## src/rtl/bcd_down_timer.sv

```systemverilog
// ---------------------------------------------------------------------------
// bcd_down_timer
// Cascaded packed-BCD countdown timer. A preset is loaded while stopped. The
// count then runs down by one per tick strobe while in RUN. On the transition
// from 1 to 0 the timer drops back to IDLE and pulses done for one cycle.
//
// Ports
//   clk      in   system clock, all state changes on the rising edge
//   rst      in   synchronous active-low reset
//   load     in   load request (honoured in IDLE/HOLD only)
//   load_val in   preset, packed BCD, digit 0 in [3:0]; digits > 9 clamp to 9
//   start    in   start/resume request (ignored when the count is zero)
//   pause    in   pause request (RUN -> HOLD, also blocks start)
//   tick     in   count strobe, one decrement per high cycle in RUN
//   bcd_out  out  current count, packed BCD (registered)
//   running  out  high while in RUN (registered)
//   zero     out  high when bcd_out is all zero digits
//   done     out  one-cycle pulse after the count reaches zero from RUN
// ---------------------------------------------------------------------------
module bcd_down_timer #(
  parameter int DIGITS = 4
) (
  input  logic                  clk,
  input  logic                  rst,
  input  logic                  load,
  input  logic [4*DIGITS-1:0]   load_val,
  input  logic                  start,
  input  logic                  pause,
  input  logic                  tick,
  output logic [4*DIGITS-1:0]   bcd_out,
  output logic                  running,
  output logic                  zero,
  output logic                  done
);

  localparam int W = 4 * DIGITS;
  localparam logic [W-1:0] CNT_ZERO = {W{1'b0}};
  localparam logic [W-1:0] CNT_ONE  = {{(W-1){1'b0}}, 1'b1};

  typedef enum logic [1:0] {
    IDLE = 2'd0,
    RUN  = 2'd1,
    HOLD = 2'd2
  } state_t;

  state_t         state_q, state_d;
  logic [W-1:0]   count_q, count_d;
  logic           running_q, running_d;
  logic           done_q, done_d;

  // Saturate every digit above 9 to 9, each digit on its own.
  function automatic logic [W-1:0] bcd_clamp(input logic [W-1:0] v);
    logic [W-1:0] r;
    r = v;
    for (int i = 0; i < DIGITS; i++) begin
      if (v[4*i +: 4] > 4'd9) begin
        r[4*i +: 4] = 4'd9;
      end else begin
        r[4*i +: 4] = v[4*i +: 4];
      end
    end
    return r;
  endfunction

  // Subtract one in BCD. A zero digit becomes 9 and passes the borrow upward,
  // so the borrow ripples through every digit in a single cycle.
  function automatic logic [W-1:0] bcd_dec(input logic [W-1:0] v);
    logic [W-1:0] r;
    logic         borrow;
    r      = v;
    borrow = 1'b1;
    for (int i = 0; i < DIGITS; i++) begin
      if (borrow) begin
        if (v[4*i +: 4] == 4'd0) begin
          r[4*i +: 4] = 4'd9;
        end else begin
          r[4*i +: 4] = v[4*i +: 4] - 4'd1;
          borrow      = 1'b0;
        end
      end else begin
        r[4*i +: 4] = v[4*i +: 4];
      end
    end
    return r;
  endfunction

  // Next-state, next-count and done decode. Priority: load > pause > start > tick.
  always_comb begin
    state_d = state_q;
    count_d = count_q;
    done_d  = 1'b0;
    case (state_q)
      IDLE, HOLD: begin
        if (load) begin
          count_d = bcd_clamp(load_val);
        end else if (pause) begin
          // Pause while stopped only blocks a same-cycle start.
          state_d = state_q;
        end else if (start && (count_q != CNT_ZERO)) begin
          state_d = RUN;
        end else begin
          state_d = state_q;
        end
      end
      RUN: begin
        // load is ignored entirely while running.
        if (pause) begin
          state_d = HOLD;
        end else if (tick) begin
          if (count_q == CNT_ONE) begin
            count_d = CNT_ZERO;
            state_d = IDLE;
            done_d  = 1'b1;
          end else begin
            count_d = bcd_dec(count_q);
          end
        end else begin
          state_d = RUN;
        end
      end
      default: begin
        state_d = IDLE;
        count_d = CNT_ZERO;
      end
    endcase
    running_d = (state_d == RUN);
  end

  // State and output registers with synchronous active-low reset.
  always_ff @(posedge clk) begin
    if (!rst) begin
      state_q   <= IDLE;
      count_q   <= CNT_ZERO;
      running_q <= 1'b0;
      done_q    <= 1'b0;
    end else begin
      state_q   <= state_d;
      count_q   <= count_d;
      running_q <= running_d;
      done_q    <= done_d;
    end
  end

  assign bcd_out = count_q;
  assign running = running_q;
  assign done    = done_q;
  assign zero    = (count_q == CNT_ZERO);

endmodule

```

## config.mk

```make
export PLATFORM = asap7
export DESIGN_NAME = bcd_down_timer
export DESIGN_NICKNAME = d
export VERILOG_FILES = /design/src/rtl/bcd_down_timer.sv
export SDC_FILE = /design/constraint.sdc
export NUM_CORES = 1
export LEC_CHECK = 0
export BUFFER_PORTS_ARGS = -buffer_cell BUFx4_ASAP7_75t_R
export CAP_MARGIN = 20
export CORE_MARGIN = 1.5
export CORE_UTILIZATION = 45
export CORNER = WC
export CTS_CLUSTER_SIZE = 25
export DETAILED_ROUTE_END_ITERATION = 12
export HOLD_SLACK_MARGIN = 8.0
export PLACE_DENSITY_LB_ADDON = 0.08
export SYNTH_ARGS = -nofsm -noshare
export SYNTH_HDL_FRONTEND = slang
export SYNTH_SLANG_ARGS = --single-unit
```

## constraint.sdc

```tcl
# times in ps, capacitances in fF
create_clock -name clk -period 420 [get_ports clk]
set_input_delay 84 -clock clk [delete_from_list [all_inputs] [get_ports clk]]
set_output_delay 84 -clock clk [all_outputs]
set_load 1 [all_outputs]
```

==> metrics.yaml, run 1 <==
synthesis:
  netlist_area_um2: 21.2
  synth_fp_nets: 209
  ys_warn_count: 1
  ys_seq_area_frac: 0.262
  yosysTopAreaCell: "DFFHQNx1"
  post_synth_num_cell_types: 29
  yosysTopAreaCellShare: 0.262
  syn_inst: 187
  synthTopCellsByArea: "DFFHQNx1, AO32x1, INVx1"
  synth-seq-cells: 19
  syn_avg_cell_area_um2: 0.113
global_routing:
  grt_use_total: 0.0657
  grt_pass1_vias: 1795
  grt_pass1_wl_um: 855
  grt_start_max_net_pins: 25
  gr-total-overflow: 0
clocking:
  htreeDepth: 1
  clk_path_buf_depth: 2
  clk_pin_slew_ps: 55
  cts_tree: "done"
  cts.sinks: 19
  clk_latency_ps: 70
  cts_buffers: 3
  cts_root_buf: "BUFx2"
power:
  peakVddDrop_v: 0.00133
  p_total_uw: 125
  powerDensity_nw_per_um2: 4550
  p_leak_nw: 364
route:
  avgRoutedWirePerCell_um: 1.94
  drtIter0Drc: 35
  wl_m2_um: 231
  wl_m4_um: 56
  wirelength_um: 552
  ant_nets: 0
  firstDrtPassIters: 4
  dr_wl_m3_um: 252
  vias: 2002
  route.detailed.drc: 0
  viasPerCell: 7.02
floorplan:
  start_util: 0.480
  die_area_um2: 97.2
  die_width_um: 9.86
  fp-row-count: 24
  core_um2: 44.1
  boundaryPins: 41
  die_y_um: 9.86
final_layout:
  finalNonFillerCells: 285
  fin_util: 0.625
  drive_gt1_frac: 0.485
  antenna_cells: 0
  design_area_um2: 27.5
  area_growth_pct: 30.0
  layout.nets: 260
place:
  place_ws_ps: 15.3
  dp_hpwl_um: 400
  dpl_cell_area_um2: 25.8
  gp_congestion: 0.512
  dp_cells: 266
  port-buffer-count: 40
critical_path:
  crit_path_end_kind: "output pin"
  cp.arrival_ps: 333
  cp_max_fo: 4
  crit_path_max_incr_delay_ps: 102
  worstSetupPathType: "reg -> out"
  cp-start-kind: "flip-flop"
  crit_chain: "AND4x2 > BUFx2 > AND2x4 > BUFx4f"
  worstPathRequired_ps: 336
  slowest_stage: "DFFHQNx1"
timing:
  fin_tns_setup_ps: 0
  fin_crit_ps: 417
  rsz0062_at_grt: "yes"
  min_period_over_period: 0.992
  slew_headroom: 0.732
  finalMaxSlewViolations: 0
  finalSetupViolCount: 0
  worst_slew_pin_slew_ps: 85.9
  final.setup.worst_slack_ps: 3.49
  clock_skew_ps: 6.10
  whs_ps: 48.0
  fmax_ghz: 2.40
  hold_viol: 0
hold_path:
  hold_class: "in -> reg"
run:
  drv_cap: 0
run_status:
  outcome: "finished clean"
-- synthesized netlist by cell type --
| library cell | number |
|---|---|
| AOI211x1 | 2 |
| BUFx2 | 14 |
| OA21x2 | 10 |
| AO211x2 | 2 |
| AND2x2 | 11 |
| AO32x1 | 15 |
| AOI21x1 | 9 |
| DFFHQNx1 | 19 |
| AND4x2 | 2 |
| OA211x2 | 9 |
| BUFx3 | 4 |
| INVx1 | 26 |
| INVx3 | 1 |
| AO21x1 | 7 |
| BUFx4f | 1 |
| NOR2x1 | 6 |
| NOR3x1 | 1 |
| OR2x2 | 4 |
| AND3x1 | 11 |
| AND3x2 | 1 |
| NAND2x1 | 7 |
| AO33x2 | 2 |
| OR4x1 | 2 |
| AO221x1 | 4 |
| BUFx6f | 2 |
| INVx2 | 1 |
| AND5x1 | 1 |
| OR3x1 | 9 |
| AND4x1 | 4 |
-- cell families (layout without fill, tap and decap cells) --
family	after synthesis	count (layout)	share of synthesized area
AO/OA/AOI/OAI	60	61	0.339
AND/OR/NAND/NOR	59	59	0.256
buffers and inverters	49	98	0.144
flip-flops	19	19	0.262
-- per-layer routing --
metal / GRT usage / vias up / part of all wire
M1: - / 771 / -
M2: 0.158 / 1059 / 0.42
M3: 0.125 / 151 / 0.46
M4: 0.0215 / 21 / 0.10
M5: 0.0128 / 0 / 0.020
M6: 0 / 0 / 0
M7: 0 / - / 0
-- state kept, by name, summed over array words and instances (netlist names) --
signal   flops
done         1
state_q      2
bcd_out     16
-- final cells by class --
cell class                 count  area [um2]
fill                         265        16.5
clock buffer                   4       0.292
inverter                      28        1.27
tap                           48        1.40
timing repair buffer          66        6.08
sequential                    19        5.54
multi-input combinational    120        13.0
-- critical path: cells and delay by family, from the launching register on --
family                 cells  cell delay, ps
buffers and inverters      2              65
flip-flops                 1             102
AND/OR/NAND/NOR            2              95
-- final timing paths --
| kind | from | cells after the start | slack (ps) | to |
|---|---|---|---|---|
| setup / recovery | bcd_out[1] | 4 | 3 | zero |
| hold / removal | pause | 3 | 48 | done |
| setup reg to reg | bcd_out[6] | 6 | 14 | bcd_out[13] |
| hold reg to reg | bcd_out[10] | 3 | 134 | bcd_out[10] |
-- repair_timing --
item,in CTS,in global routing
hold buffers,0,0
endpoints found under the hold margin,0,0
setup buffers,9,5
endpoints found under the setup margin,1,5
resized for setup,2,2
pin swaps,5,4
cloned,0,1
-- layout by cell type (no fill, tap or decap) --
master and count:
BUFx4 39, BUFx6f 1, OR3x1 9, INVx1 26, DFFHQNx1 19, NOR3x1 1, BUFx3 1, AOI211x1 2
AO21x1 7, AND2x4 1, OA21x2 10, INVx2 1, INVx3 1, BUFx2 28, AND3x2 1, AND4x2 3
AND5x2 1, AO33x2 2, NAND2x1 7, AO221x1 4, BUFx4f 1, AND3x1 11, OR2x2 4, AO32x1 15
AND4x1 3, OR4x1 2, AND2x2 10, NOR2x1 6, OA211x2 9, AOI21x1 10, AO211x2 2
-- power breakdown --
group / switching, mW / total (mW) / internal, mW
clock: 0.0138 / 0.0213 / 0.00756
sequential: 0.00197 / 0.0484 / 0.0464
combinational: 0.0256 / 0.0556 / 0.0297
total: 0.0413 / 0.125 / 0.0837
No activity file was read; power rests on OpenSTA's default activity.
==> run 2: changes to the inputs <==
CORE_UTILIZATION = 30   (was 45)
PLACE_DENSITY = 0.55   (was unset)
PLACE_DENSITY_LB_ADDON = unset   (was 0.08)
==> run 2 against run 1 <==
  * Sequential power hardly changed
  * Fmax is 0.88% higher
  * Die area is 34% higher
  * Register-to-register slack worse by 7 ps
  * Core utilization is 21 points lower
  * Cell area is 1.1% higher
  * Clock power hardly changed
  * Worst setup slack better by 3.6 ps
  * Non-clock buffer count stayed put
  * Flip-flop and latch count stayed put
  * Critical endpoint is now bcd_out[10]
  * Largest cell class unchanged
==> metrics.yaml, run 2 (synthesis gave the netlist of run 1 again) <==
power:
  p_leak_nw: 369
  power_frac_clock: 0.172
  combPwrFrac: 0.442
  p_int_uw: 83.8
  p_seq_frac: 0.386
  p_sw_uw: 41.0
  netSwitchingFraction: 0.328
  peakVddDrop_v: 0.00130
  powerDensity_nw_per_um2: 4500
critical_path:
  crit_path_max_incr_delay_ps: 92
  cp.arrival_ps: 485
  ff2ff_setup_slack_ps: 7
  cp_max_fo: 6
  path_delay_family: "simple AND/OR/NAND/NOR gates"
  worstPathRequired_ps: 492
  cp-start-kind: "flip-flop"
  crit_path_end_kind: "flip-flop"
  slowest_stage: "DFFHQNx1"
  crit_chain: "AND4x2 > BUFx2 > AND5x1 > AOI21x1 > BUFx6f > OR3x1 > AO32x1"
  path_buf_inv: 2
  worstSetupPathType: "reg -> reg"
timing:
  fin_tns_setup_ps: 0
  fmax_ghz: 2.42
  finalMaxSlewViolations: 0
  hold_viol: 0
  finalSetupViolCount: 0
  fin_crit_ps: 413
  min_period_over_period: 0.983
  slew_headroom: 0.670
  final.setup.worst_slack_ps: 7.12
  whs_ps: 48.0
  worst_slew_pin_slew_ps: 106
  clock_skew_ps: 5.41
  rsz0062_at_grt: "no"
clocking:
  clk_pin_slew_ps: 55
  cts.hold.buffers_added: 0
  cts.sinks: 19
  clk_path_buf_depth: 2
  clk_latency_ps: 69
  cts_root_buf: "BUFx2"
  htreeDepth: 1
  cts_buffers: 3
  cts_tree: "done"
hold_path:
  hold_class: "in -> reg"
final_layout:
  area_growth_pct: 31.4
  antenna_cells: 0
  final_cell_mix: "BUFx4, BUFx2, INVx1, DFFHQNx1, AO32x1"
  drive_gt1_frac: 0.487
  layout.nets: 259
  largest_register_ffs: 16
  mostFrequentLayoutCell: "BUFx4"
route:
  wl_m2_um: 250
  wl_m4_um: 41
  vias: 1971
  avgRoutedWirePerCell_um: 1.86
  firstDrtPassIters: 2
  route.detailed.drc: 0
  drtIter0Drc: 57
  ant_nets: 0
  dr_wl_m3_um: 241
  viasPerCell: 6.66
  wirelength_um: 552
run_status:
  outcome: "finished clean"
floorplan:
  core_um2: 67.8
  die_width_um: 11.4
  boundaryPins: 41
  fp-row-count: 30
  die_y_um: 11.4
  start_util: 0.312
  die_area_um2: 130
run:
  drv_cap: 0
place:
  gp_congestion: 0.554
  dp_hpwl_um: 413
  place_ws_ps: 14.5
  port-buffer-count: 40
global_routing:
  gr-total-overflow: 0
  grt_pass1_vias: 1717
  grt_start_max_net_pins: 25
  grt_pass1_wl_um: 857
  grt_use_total: 0.0494
[run 2: metal layers]
| metal | GRT usage | vias to the layer above | share of wire |
|---|---|---|---|
| M2 | 0.125 | 1058 | 0.45 |
| M4 | 0.0146 | 22 | 0.074 |
| M7 | 0 | - | 0 |
| M6 | 0 | 0 | 0 |
| M1 | - | 767 | - |
| M3 | 0.0859 | 124 | 0.44 |
| M5 | 0.0154 | 0 | 0.033 |
[run 2: layout make-up]
| cell class | count | area [um2] |
|---|---|---|
| flip-flops and latches | 19 | 5.54 |
| multi-input cells | 119 | 12.8 |
| clock buffers | 4 | 0.292 |
| fillers | 369 | 40.0 |
| repair buffers | 66 | 6.15 |
| inverters | 28 | 1.27 |
| well taps | 60 | 1.75 |
[run 2: what timing repair did]
action,in CTS,in global routing
pin swaps,4,4
hold endpoints to repair,0,0
resized for setup,5,0
setup endpoints to repair,1,7
setup buffers,7,6
[run 2: tightest hold or removal path, cell delays in order]
cell    delay [ps]
BUFx4           31
INVx1           11
AND4x1          21
[run 2: path summary, 6_finish.rpt]
kind / start / end / cells after the start
worst max register to register: bcd_out[4] / bcd_out[10] / 7
worst min register to register: bcd_out[10] / bcd_out[10] / 2
worst min-delay path: pause / done / 3
worst max-delay path: bcd_out[4] / bcd_out[10] / 7
[run 2: per-stage QoR]
step                utilization  instance area (um2)  instances  power, mW
CTS                       0.403                 27.3        290      0.124
detailed placement        0.386                 26.2        279      0.101
floorplan                     -                 21.2        187     0.0877
global route              0.411                 27.8        296      0.129
global placement          0.386                 26.2        279      0.101
finish                    0.411                 27.8        296      0.125
[run 2: power groups by stage]
stage          Combinational [mW]  Sequential [mW]  Clock [mW]
6_report                   0.0553           0.0484      0.0215
5_1_grt                    0.0579           0.0486      0.0223
4_1_cts                    0.0543           0.0483      0.0216
3_5_place_dp               0.0505           0.0506           0
3_3_place_gp               0.0508           0.0507           0
2_1_floorplan              0.0359           0.0517           0
